[config.mk]
export PLATFORM = asap7
export DESIGN_NAME = updown_monitor_flat
export DESIGN_NICKNAME = d
export VERILOG_FILES = /design/src/rtl/updown_monitor_pkg.sv /design/src/rtl/updown_monitor_if.sv /design/src/rtl/updown_monitor_seg7_decode.sv /design/src/rtl/updown_monitor.sv /design/src/flat_wrapper.sv
export SDC_FILE = /design/constraint.sdc
export NUM_CORES = 1
export LEC_CHECK = 0
export BUFFER_PORTS_ARGS = -buffer_cell BUFx3_ASAP7_75t_R
export CORE_UTILIZATION = 41
export CORNER = BC
export CTS_CLUSTER_SIZE = 12
export DETAILED_ROUTE_END_ITERATION = 8
export HOLD_SLACK_MARGIN = 10.0
export PLACE_DENSITY = 0.67
export SYNTH_ARGS = -nofsm -noshare
export SYNTH_HDL_FRONTEND = slang
export SYNTH_SLANG_ARGS = --single-unit
[constraint.sdc]
# times in ps, capacitances in fF
create_clock -name clk -period 780 [get_ports clk]
set_clock_uncertainty 20 [all_clocks]
set_input_delay 117 -clock clk [delete_from_list [all_inputs] [get_ports clk]]
set_output_delay 117 -clock clk [all_outputs]
set_load 1 [all_outputs]
[src/rtl/updown_monitor_pkg.sv]
// Shared definitions for the up/down counter path: monitor FSM states and the
// active-low 7-segment glyph table used by both the counter encoder and the monitor.
package updown_monitor_pkg;

  typedef enum logic {
    ST_INIT  = 1'b0,
    ST_TRACK = 1'b1
  } state_t;

  // Bit order is {g,f,e,d,c,b,a}; a lit segment is driven low.
  function automatic logic [6:0] seg_glyph(input logic [3:0] v);
    logic [6:0] lit;
    case (v)
      4'h0:    lit = 7'h3F;
      4'h1:    lit = 7'h06;
      4'h2:    lit = 7'h5B;
      4'h3:    lit = 7'h4F;
      4'h4:    lit = 7'h66;
      4'h5:    lit = 7'h6D;
      4'h6:    lit = 7'h7D;
      4'h7:    lit = 7'h07;
      4'h8:    lit = 7'h7F;
      4'h9:    lit = 7'h6F;
      4'hA:    lit = 7'h77;
      4'hB:    lit = 7'h7C;
      4'hC:    lit = 7'h39;
      4'hD:    lit = 7'h5E;
      4'hE:    lit = 7'h79;
      default: lit = 7'h71;
    endcase
    return ~lit;
  endfunction

endpackage

[src/rtl/updown_monitor_if.sv]
// Counter output bus as seen by the monitor: counter-side samples in, monitor reports out.
interface updown_monitor_if #(
  parameter int WIDTH = 4,
  parameter int ERRW  = 8
);

  logic [WIDTH-1:0] q_in;
  logic             x_in;
  logic [6:0]       seg_in;
  logic             locked;
  logic             dir_up;
  logic             wrap_up;
  logic             wrap_dn;
  logic             step_err;
  logic             x_err;
  logic             seg_err;
  logic [ERRW-1:0]  err_cnt;

  modport master (
    output q_in, x_in, seg_in,
    input  locked, dir_up, wrap_up, wrap_dn, step_err, x_err, seg_err, err_cnt
  );

  modport slave (
    input  q_in, x_in, seg_in,
    output locked, dir_up, wrap_up, wrap_dn, step_err, x_err, seg_err, err_cnt
  );

endinterface

[src/rtl/updown_monitor_seg7_decode.sv]
// Combinational 7-segment decoder: maps an active-low pattern back to its hex digit
// and flags patterns that match no glyph.
module seg7_decode
  import updown_monitor_pkg::*;
(
  input  logic [6:0] seg,
  output logic [3:0] value,
  output logic       known
);

  always_comb begin
    value = '0;
    known = 1'b0;
    for (int i = 0; i < 16; i++) begin
      if (seg == seg_glyph(4'(i))) begin
        value = 4'(i);
        known = 1'b1;
      end
    end
  end

endmodule

[src/rtl/updown_monitor.sv]
// On-chip checker for the up/down counter bus: tracks direction and wraps, and
// reports step, terminal-flag and segment errors as registered one-cycle pulses.
module updown_monitor
  import updown_monitor_pkg::*;
#(
  parameter int WIDTH = 4,
  parameter int MAXV  = 15,
  parameter int ERRW  = 8
) (
  input  logic           clk,
  input  logic           clr,
  updown_monitor_if.slave bus
);

  localparam logic [WIDTH-1:0] QMAX = WIDTH'(MAXV);
  localparam logic [WIDTH:0]   DMAX = (WIDTH+1)'(MAXV);
  localparam logic [WIDTH:0]   MODV = (WIDTH+1)'(MAXV + 1);
  localparam logic [WIDTH:0]   ONE  = (WIDTH+1)'(1);

  state_t           state, state_nxt;
  logic [WIDTH-1:0] prev;
  logic             dir_q, dir_nxt;
  logic             wrap_up_q, wrap_dn_q, step_err_q, x_err_q, seg_err_q;
  logic [ERRW-1:0]  err_q, cnt_nxt;

  logic [WIDTH:0]   qx, px, delta;
  logic             step_up, step_dn, dir_now, x_exp;
  logic             step_ev, x_ev, seg_ev, wrap_up_ev, wrap_dn_ev;
  logic [3:0]       seg_val;
  logic             seg_known;
  logic [1:0]       n_err;
  logic [ERRW+1:0]  cnt_sum;

  seg7_decode u_dec (
    .seg   (bus.seg_in),
    .value (seg_val),
    .known (seg_known)
  );

  always_ff @(posedge clk) begin
    if (clr) state <= ST_INIT;
    else     state <= state_nxt;
  end

  // Step/flag checks are evaluated every cycle but only reported once a reference sample exists.
  always_comb begin
    state_nxt  = state;
    step_ev    = 1'b0;
    x_ev       = 1'b0;
    wrap_up_ev = 1'b0;
    wrap_dn_ev = 1'b0;
    dir_nxt    = dir_q;

    qx      = {1'b0, bus.q_in};
    px      = {1'b0, prev};
    delta   = (qx >= px) ? (qx - px) : (qx + MODV - px);
    step_up = (delta == ONE);
    step_dn = (delta == DMAX);
    dir_now = step_up ? 1'b1 : (step_dn ? 1'b0 : dir_q);
    x_exp   = ((bus.q_in == QMAX) & dir_now) | ((bus.q_in == '0) & ~dir_now);
    seg_ev  = ~seg_known | (32'(seg_val) != 32'(bus.q_in)) | (qx > DMAX);

    case (state)
      ST_INIT: state_nxt = ST_TRACK;
      ST_TRACK: begin
        state_nxt  = ST_TRACK;
        step_ev    = ~(step_up | step_dn);
        x_ev       = (bus.x_in != x_exp);
        wrap_up_ev = (prev == QMAX) && (bus.q_in == '0);
        wrap_dn_ev = (prev == '0) && (bus.q_in == QMAX);
        dir_nxt    = dir_now;
      end
      default: state_nxt = ST_INIT;
    endcase

    n_err   = {1'b0, step_ev} + {1'b0, x_ev} + {1'b0, seg_ev};
    cnt_sum = {2'b00, err_q} + (ERRW+2)'(n_err);
    cnt_nxt = (cnt_sum > {2'b00, {ERRW{1'b1}}}) ? '1 : cnt_sum[ERRW-1:0];
  end

  // prev follows q_in unconditionally so a jump resynchronises the tracker.
  always_ff @(posedge clk) begin
    if (clr) begin
      prev       <= '0;
      dir_q      <= 1'b1;
      wrap_up_q  <= 1'b0;
      wrap_dn_q  <= 1'b0;
      step_err_q <= 1'b0;
      x_err_q    <= 1'b0;
      seg_err_q  <= 1'b0;
      err_q      <= '0;
    end else begin
      prev       <= bus.q_in;
      dir_q      <= dir_nxt;
      wrap_up_q  <= wrap_up_ev;
      wrap_dn_q  <= wrap_dn_ev;
      step_err_q <= step_ev;
      x_err_q    <= x_ev;
      seg_err_q  <= seg_ev;
      err_q      <= cnt_nxt;
    end
  end

  assign bus.locked   = (state == ST_TRACK);
  assign bus.dir_up   = dir_q;
  assign bus.wrap_up  = wrap_up_q;
  assign bus.wrap_dn  = wrap_dn_q;
  assign bus.step_err = step_err_q;
  assign bus.x_err    = x_err_q;
  assign bus.seg_err  = seg_err_q;
  assign bus.err_cnt  = err_q;

endmodule
[src/flat_wrapper.sv]
// flat-port wrapper written by rule: the top's interface ports become plain ports
module updown_monitor_flat import updown_monitor_pkg::*;
#(
  parameter int WIDTH = 4,
  parameter int MAXV  = 15,
  parameter int ERRW  = 8
)
  (clk, clr, bus_q_in, bus_x_in, bus_seg_in, bus_locked, bus_dir_up, bus_wrap_up, bus_wrap_dn, bus_step_err, bus_x_err, bus_seg_err, bus_err_cnt);
  updown_monitor_if #(.WIDTH(WIDTH), .ERRW(ERRW)) bus_i ();
  input  logic clk;
  input  logic clr;
  input wire logic [$bits(bus_i.q_in)-1:0] bus_q_in;
  input wire logic [$bits(bus_i.x_in)-1:0] bus_x_in;
  input wire logic [$bits(bus_i.seg_in)-1:0] bus_seg_in;
  output wire logic [$bits(bus_i.locked)-1:0] bus_locked;
  output wire logic [$bits(bus_i.dir_up)-1:0] bus_dir_up;
  output wire logic [$bits(bus_i.wrap_up)-1:0] bus_wrap_up;
  output wire logic [$bits(bus_i.wrap_dn)-1:0] bus_wrap_dn;
  output wire logic [$bits(bus_i.step_err)-1:0] bus_step_err;
  output wire logic [$bits(bus_i.x_err)-1:0] bus_x_err;
  output wire logic [$bits(bus_i.seg_err)-1:0] bus_seg_err;
  output wire logic [$bits(bus_i.err_cnt)-1:0] bus_err_cnt;
  assign bus_i.q_in = bus_q_in;
  assign bus_i.x_in = bus_x_in;
  assign bus_i.seg_in = bus_seg_in;
  assign bus_locked = bus_i.locked;
  assign bus_dir_up = bus_i.dir_up;
  assign bus_wrap_up = bus_i.wrap_up;
  assign bus_wrap_dn = bus_i.wrap_dn;
  assign bus_step_err = bus_i.step_err;
  assign bus_x_err = bus_i.x_err;
  assign bus_seg_err = bus_i.seg_err;
  assign bus_err_cnt = bus_i.err_cnt;
  updown_monitor #(.WIDTH(WIDTH), .MAXV(MAXV), .ERRW(ERRW)) u_core (.clk(clk), .clr(clr), .bus(bus_i));
endmodule
==> flow_summary.ini, run 1 <==
[run_status]
outcome = finished clean

[worst_setup_path]
r2r_cells = 18
worstPathCellList = BUFx3, OR2x2, FAx1, FAx1, INVx1, NAND3x1, AO221x1, OA21x2, XOR2x2, OR2x2, FAx1, INVx1, OR3x1, FAx1, AND4x1, NAND2x1, OR3x1, OA211x2, AOI211x1
worst_path_max_delay_cell = FAx1
r2r-end = u_core.bus.err_cnt[0]$_SDFF_PP0_
slowest_delay_ps = 76
reg2reg_from = u_core.prev[0]$_SDFF_PP0_
critPathTopFamily = simple AND/OR/NAND/NOR gates
critical_path_arrival_ps = 599
crit_path_start_kind = input port
rrSetupSlack_ps = 229
cp-end-kind = flop
crit_top_cell = FAx1
crit_buf_inv = 3
crit_required_ps = 782
path_max_fanout = 7
critPathKind = input port to flop

[clock_network]
cts_buffers = 3
clkLatencyLatePin_ps = 34
hold_buffers = 0
root_buffer = BUFx2
h-tree-depth = 1
cts.sinks = 19
cts_tree = built
cts_resized = 0
cts_buffer_depth = 2
clk_pin_slew_worst_paths_ps = 25
cts_setup_buffers = 0

[timing]
worst_slew_pin_slew_ps = 88.64
finalCritPeriodShare_pct = 76.56
maxSlewHeadroom_pct = 72.30
drv_slew = 0
hold_viol = 0
finalSetupViolations = 0
setup-tns-final_ps = 0
max_freq_ghz = 1.674
fin_hold_ws_ps = 19.81
min_period_ps = 597.2
rsz0062_at_grt = false

[layout]
nFillCells = 255
syn_to_final_growth_pct = 16.24
mostFrequentLayoutCells = INVx1 (32), BUFx3 (28), DFFHQNx1 (19)
largest_reg_flops = 8
drive_gt1_share_pct = 39.68
antenna_cells = 0
fin_nets = 208
final_common_cell = INVx1

[yosys]
synth_fp_nets = 184
ys_top_cells_by_area = DFFHQNx1 (27%), INVx1 (6.8%), XNOR2x2 (4.7%)
synth_largest_area_cell = DFFHQNx1
yosysUniqueCellTypes = 38
synthCells = 166
synth_seq_cells = 19
synth_top_area_share_pct = 27.07
synth-warning-count = 1
yosysSeqAreaShare_pct = 27.07
syn-cell-area_um2 = 20.47
synth_area_per_cell_um2 = 0.1233

[place]
place_hpwl_um = 286.9
gp_congestion = 0.4835
portBuffers = 28

[route]
via_per_inst = 5.937
wl_m2_um = 117
drtIter0Drc = 23
num_vias = 1419
routed_wirelength_um = 335
drt.antenna.violating_nets = 0
dr.pass1.iters = 2
wl_m4_um = 25
drcViolationCount = 0
dr_wl_m3_um = 178
routedWlPerCell_um = 1.402

[min_path]
hp-class = flop to flop
hold_start = u_core.bus.err_cnt[7]$_SDFF_PP0_
hold_depth = 1
hold_end = u_core.bus.err_cnt[7]$_SDFF_PP0_

[die]
initial_core_util_pct = 43.20
io_pins = 29
die_h_um = 9.065
die_w_um = 9.065
dieArea_um2 = 82.17
rows = 25
fp.coreArea_um2 = 47.39

[power_and_ir_drop]
p_per_area_nw_per_um2 = 4506
ir_drop_uv = 837.3
p_leak_nw = 15.39

[job]
cap_viol_max_count = 0

[global_route]
grt_max_degree = 12
grt_pass1_vias = 1410
grt.total_usage_pct = 5.629
overflow = 0
grt_pass1_wl_um = 607
[how the worst max path moves through the flow]
stage / end / slack [ps] / start / cells past startpoint
2_1_floorplan: u_core.bus.err_cnt[0]$_SDFF_PP0_ / 195 / bus_q_in[0] / 19
3_3_place_gp: u_core.bus.err_cnt[0]$_SDFF_PP0_ / 157 / bus_q_in[0] / 19
3_5_place_dp: u_core.bus.err_cnt[0]$_SDFF_PP0_ / 147 / bus_q_in[0] / 19
4_1_cts: u_core.bus.err_cnt[0]$_SDFF_PP0_ / 182 / bus_q_in[0] / 19
5_1_grt: u_core.bus.err_cnt[0]$_SDFF_PP0_ / 162 / bus_q_in[0] / 19
6_report: u_core.bus.err_cnt[0]$_SDFF_PP0_ / 183 / bus_q_in[0] / 19
[layer usage]
metal / track usage (%) / part of all wire, % / up-vias
M1: - / - / 594
M2: 11.77 / 35 / 737
M3: 12.17 / 53 / 72
M4: 0.9824 / 7.5 / 16
M5: 2.165 / 3.9 / 0
M6: 0 / 0 / 0
M7: 0 / 0 / -
[Yosys cell counts (all sizes together)]
cell,n
AND2,8
AND3,6
AND4,8
AND5,3
AO21,7
AO22,1
AO221,1
AO31,2
AO32,1
AOI21,6
AOI211,4
AOI22,1
BUF,9
DFFHQN,19
FA,4
INV,35
NAND2,3
NAND3,2
NOR2,6
NOR3,3
OA21,2
OA211,3
OA31,1
OAI21,1
OR2,7
OR3,6
OR4,5
OR5,2
XNOR2,7
XOR2,3
[through the flow]
step | total power, mW | setup slack [ps] | util [%] | instances | area [um^2]
2_1_floorplan | 0.07556 | 194.9 | - | 166 | 20.47
3_3_place_gp | 0.08260 | 157.5 | 49.26 | 235 | 23.34
3_5_place_dp | 0.08322 | 147.1 | 49.26 | 235 | 23.34
4_1_cts | 0.1078 | 181.8 | 50.22 | 239 | 23.79
5_1_grt | 0.1106 | 161.6 | 50.22 | 239 | 23.79
6_report | 0.1072 | 182.8 | 50.22 | 239 | 23.79
[logic make-up (layout without fill, tap and decap cells)]
family / count (synthesis) / in the layout / synth area share (%)
AO/OA/AOI/OAI: 30 / 30 / 19.16
XOR/XNOR: 10 / 10 / 7.906
adder cells (fa/ha/maj): 4 / 4 / 3.989
buffers and inverters: 44 / 67 / 12.75
flip-flops: 19 / 19 / 27.07
AND/OR/NAND/NOR: 59 / 59 / 29.13
[report_power, final]
group / internal (mW) / leakage, nW / switching, mW
Combinational: 0.0186 / 12.0 / 0.0181
Clock: 0.0139 / 0.359 / 0.0118
Sequential: 0.0413 / 3.02 / 0.00350
[area by class of cell]
class / instances / area [um^2] / share of cell area, %
timing repair buffer: 28 / 2.449 / 10.29
sequential: 19 / 5.540 / 23.28
tap: 50 / 1.458 / 6.127
clock buffer: 4 / 0.4520 / 1.900
multi-input combinational: 103 / 12.32 / 51.78
inverter: 35 / 1.575 / 6.618
No activity file was read; power rests on OpenSTA's default activity.
==> run 2: changes to the inputs <==
PLACE_DENSITY = 0.69   (was 0.67)
clock period = 530 ps   (was 780 ps; I/O delays follow)
==> flow_summary.ini, run 2 (synthesis results as in run 1) <==
[die]
fp.coreArea_um2 = 47.39
io_pins = 29
rows = 25
initial_core_util_pct = 43.20
die_w_um = 9.065
die_h_um = 9.065
dieArea_um2 = 82.17

[route]
routedWlPerCell_um = 1.453
via_per_inst = 5.918
drt.antenna.violating_nets = 0
num_vias = 1438
drtIter0Drc = 26
dr.pass1.iters = 2
drcViolationCount = 0
routed_wirelength_um = 353

[timing]
rsz0062_at_grt = false
layout_setup_ws_ps = 44.36
finalCritPeriodShare_pct = 91.63
finalSetupViolations = 0
maxSlewHeadroom_pct = 82.86
hold_viol = 0
worst_slew_pin_slew_ps = 54.84
drv_slew = 0
min_period_ps = 485.6
setup-tns-final_ps = 0
max_freq_ghz = 2.059

[worst_setup_path]
critPathKind = input port to flop
reg2reg_from = u_core.prev[0]$_SDFF_PP0_
crit_start = bus_q_in[0]
critical_path_arrival_ps = 488
crit_required_ps = 532
crit_path_start_kind = input port
path_max_fanout = 3
cp-end-kind = flop

[layout]
syn_to_final_growth_pct = 17.17
mostFrequentLayoutCells = INVx1 (32), BUFx3 (32), DFFHQNx1 (19)
antenna_cells = 0
utilization_pct = 50.62
fin_nets = 212
drive_gt1_share_pct = 40.93
largest_reg_flops = 8

[clock_network]
hold_buffers = 0
root_buffer = BUFx2
cts_buffer_depth = 2
cts_setup_buffers = 0
cts.sinks = 19
cts_tree = built
clk_pin_slew_worst_paths_ps = 23
cts_buffers = 3
clkLatencyLatePin_ps = 35
cts_resized = 0
h-tree-depth = 1

[place]
gp_congestion = 0.5015
place_ws_ps = 10.60
place_hpwl_um = 296.8
portBuffers = 28

[power_and_ir_drop]
p_leak_nw = 15.57
power_frac_seq_pct = 43.9
ir_drop_uv = 1298
switching_share_pct = 33.14
p_comb_share_pct = 37.7
p_sw_uw = 49.65
pwr-share-clk_pct = 18.4
p_per_area_nw_per_um2 = 6245
p_int_uw = 100.1

[min_path]
hold_start = u_core.bus.err_cnt[7]$_SDFF_PP0_
hp-class = flop to flop

[global_route]
overflow = 0
grt_pass1_vias = 1435
grt_pass1_wl_um = 592
grt_max_degree = 11
grt.total_usage_pct = 5.683

[job]
cap_viol_max_count = 0

[run_status]
outcome = finished clean
==> run 2: stage by stage <==
| step | instances | instance area (um^2) | hold WS, ps | power, mW |
|---|---|---|---|---|
| 2_1_floorplan | 166 | 20.47 | 17.18 | 0.1112 |
| 3_3_place_gp | 239 | 23.69 | 18.55 | 0.1236 |
| 3_5_place_dp | 239 | 23.69 | 18.56 | 0.1246 |
| 4_1_cts | 243 | 23.98 | 19.25 | 0.1504 |
| 5_1_grt | 243 | 23.98 | 20.72 | 0.1547 |
| 6_report | 243 | 23.98 | 19.12 | 0.1498 |
==> run 2: path summary, 6_finish.rpt <==
| check | to | slack (ps) | depth (start not counted) |
|---|---|---|---|
| setup reg to reg | u_core.bus.err_cnt[0]$_SDFF_PP0_ | 46 | 18 |
| hold reg to reg | u_core.bus.err_cnt[7]$_SDFF_PP0_ | 19 | 1 |
| setup / recovery | u_core.bus.err_cnt[0]$_SDFF_PP0_ | 44 | 19 |
| hold / removal | u_core.bus.err_cnt[7]$_SDFF_PP0_ | 19 | 1 |
==> run 2: area by class of cell <==
class | count | area [um^2]
sequential | 19 | 5.540
multi-input combinational | 103 | 12.32
fill | 240 | 23.40
inverter | 35 | 1.575
timing repair buffer | 32 | 2.799
clock buffer | 4 | 0.2916
tap | 50 | 1.458
==> run 2: routing by layer <==
layer / track usage, % / routed length, um
M7: 0 / 0
M6: 0 / 0
M5: 2.814 / 15
M4: 1.241 / 23
M3: 13.05 / 198
M2: 10.23 / 116
==> run 2: power by group through the flow <==
stage	clock, mW	sequential (mW)	combinational, mW
final	0.0275	0.0658	0.0565
after global routing	0.0295	0.0664	0.0589
after CTS	0.0278	0.0659	0.0567
after detailed placement	0	0.0681	0.0565
after global placement	0	0.0679	0.0557
after floorplan	0	0.0671	0.0441
==> run 2: worst max-delay path, cell delays in order <==
cell and delay [ps]:
BUFx3 11, OR2x2 17, FAx1 22, FAx1 45
BUFx3 22, AO31x2 16, AO221x1 20, OA21x2 13
XOR2x2 25, OR2x2 15, FAx1 35, INVx1 12
OR3x1 25, FAx1 20, AND4x1 33, NAND2x1 11
OR3x1 25, OA211x2 28, AOI211x1 11
==> run 3: changes to the inputs <==
--- a/constraint.sdc
+++ b/constraint.sdc
@@ -5,2 +5,2 @@
 set_output_delay 79.5 -clock clk [all_outputs]
-set_load 1 [all_outputs]
+set_load 5 [all_outputs]
==> flow_summary.ini, run 3 (synthesis results as in run 1) <==
[run_status]
outcome = finished clean

[timing]
max_freq_ghz = 2.055
min_period_ps = 486.5
hold_viol = 0
setup-tns-final_ps = 0
worst_slew_pin_slew_ps = 52.94
drv_slew = 0
finalSetupViolations = 0
layout_setup_ws_ps = 43.47
finalCritPeriodShare_pct = 91.80
maxSlewHeadroom_pct = 83.46
fin_hold_ws_ps = 19.16
rsz0062_at_grt = false

[layout]
utilization_pct = 50.62
fin_nets = 212
multiInputGateArea_um2 = 12.32
largest_reg_flops = 8
antenna_cells = 0
ff_latch_area_um2 = 5.540
syn_to_final_growth_pct = 17.17
final_area_um2 = 23.98
instances_no_fill = 243
nFillCells = 242
drive_gt1_share_pct = 40.93
mostFrequentLayoutCells = INVx1 (32), BUFx3 (32), DFFHQNx1 (19)

[route]
drtIter0Drc = 24
via_per_inst = 5.893
routedWlPerCell_um = 1.412
dr.pass1.iters = 2
routed_wirelength_um = 343
num_vias = 1432
drcViolationCount = 0
drt.antenna.violating_nets = 0

[clock_network]
root_buffer = BUFx2
cts_resized = 0
cts_buffers = 3
cts_tree = built
cts_setup_buffers = 0
cts.sinks = 19
cts_buffer_depth = 2
clk_pin_slew_worst_paths_ps = 23
h-tree-depth = 1
clkLatencyLatePin_ps = 33
hold_buffers = 0

[place]
gp_congestion = 0.5065
place_hpwl_um = 296.2
placed_area_um2 = 23.69
dp_cells = 239
portBuffers = 28
place_ws_ps = 9.171

[die]
io_pins = 29
rows = 25
die_w_um = 9.065
fp.coreArea_um2 = 47.39
initial_core_util_pct = 43.20
die_h_um = 9.065
dieArea_um2 = 82.17

[worst_setup_path]
crit_path_start_kind = input port
critPathTopFamily = simple AND/OR/NAND/NOR gates
path_max_fanout = 3
critical_path_arrival_ps = 488
cp-end-kind = flop
crit_buf_inv = 3
crit_required_ps = 531
worstPathCellList = BUFx3, OR2x2, FAx1, FAx1, BUFx3, AO31x2, AO221x1, OA21x2, XOR2x2, OR2x2, FAx1, INVx1, OR3x1, FAx1, AND4x1, NAND2x1, OR3x1, OA211x2, AOI211x1
critPathKind = input port to flop
crit_top_cell = FAx1
slowest_delay_ps = 45
worst_path_max_delay_cell = FAx1

[global_route]
grt_pass1_wl_um = 577
overflow = 0
grt_pass1_vias = 1414
grt_max_degree = 11
grt.total_usage_pct = 5.485

[min_path]
hp-class = flop to flop

[power_and_ir_drop]
p_total_uw = 154.8
ir_drop_uv = 1261
p_per_area_nw_per_um2 = 6456
p_leak_nw = 15.57

[job]
cap_viol_max_count = 0
## run 3: cell counts in the layout (fill, tap and decap cells not counted)
No cell type changed its count.
## run 3: final timing paths
kind | startpoint | endpoint | slack (ps) | cells after the start
worst max-delay path | bus_q_in[0] | u_core.bus.err_cnt[0]$_SDFF_PP0_ | 43 | 19
worst min-delay path | u_core.bus.err_cnt[7]$_SDFF_PP0_ | u_core.bus.err_cnt[7]$_SDFF_PP0_ | 19 | 1
worst max register to register | u_core.prev[0]$_SDFF_PP0_ | u_core.bus.err_cnt[0]$_SDFF_PP0_ | 47 | 18
worst min register to register | u_core.bus.err_cnt[7]$_SDFF_PP0_ | u_core.bus.err_cnt[7]$_SDFF_PP0_ | 19 | 1
## run 3: layer usage
| metal | global-route usage (%) | wire length (um) |
|---|---|---|
| M2 | 10.25 | 124 |
| M3 | 12.33 | 180 |
| M4 | 1.293 | 20 |
| M5 | 2.543 | 17 |
| M6 | 0 | 0 |
| M7 | 0 | 0 |
## run 3: cell type report
type | count | share of cell area [%]
multi-input combinational | 103 | 51.37
sequential | 19 | 23.10
timing repair buffer | 32 | 11.67
inverter | 35 | 6.565
tap | 50 | 6.079
clock buffer | 4 | 1.216
## run 3: power by group
group	total, mW	switching [mW]	internal [mW]
Clock	0.0264	0.0163	0.0101
Sequential	0.0658	0.00508	0.0607
Combinational	0.0626	0.0331	0.0295
Total	0.155	0.0545	0.100
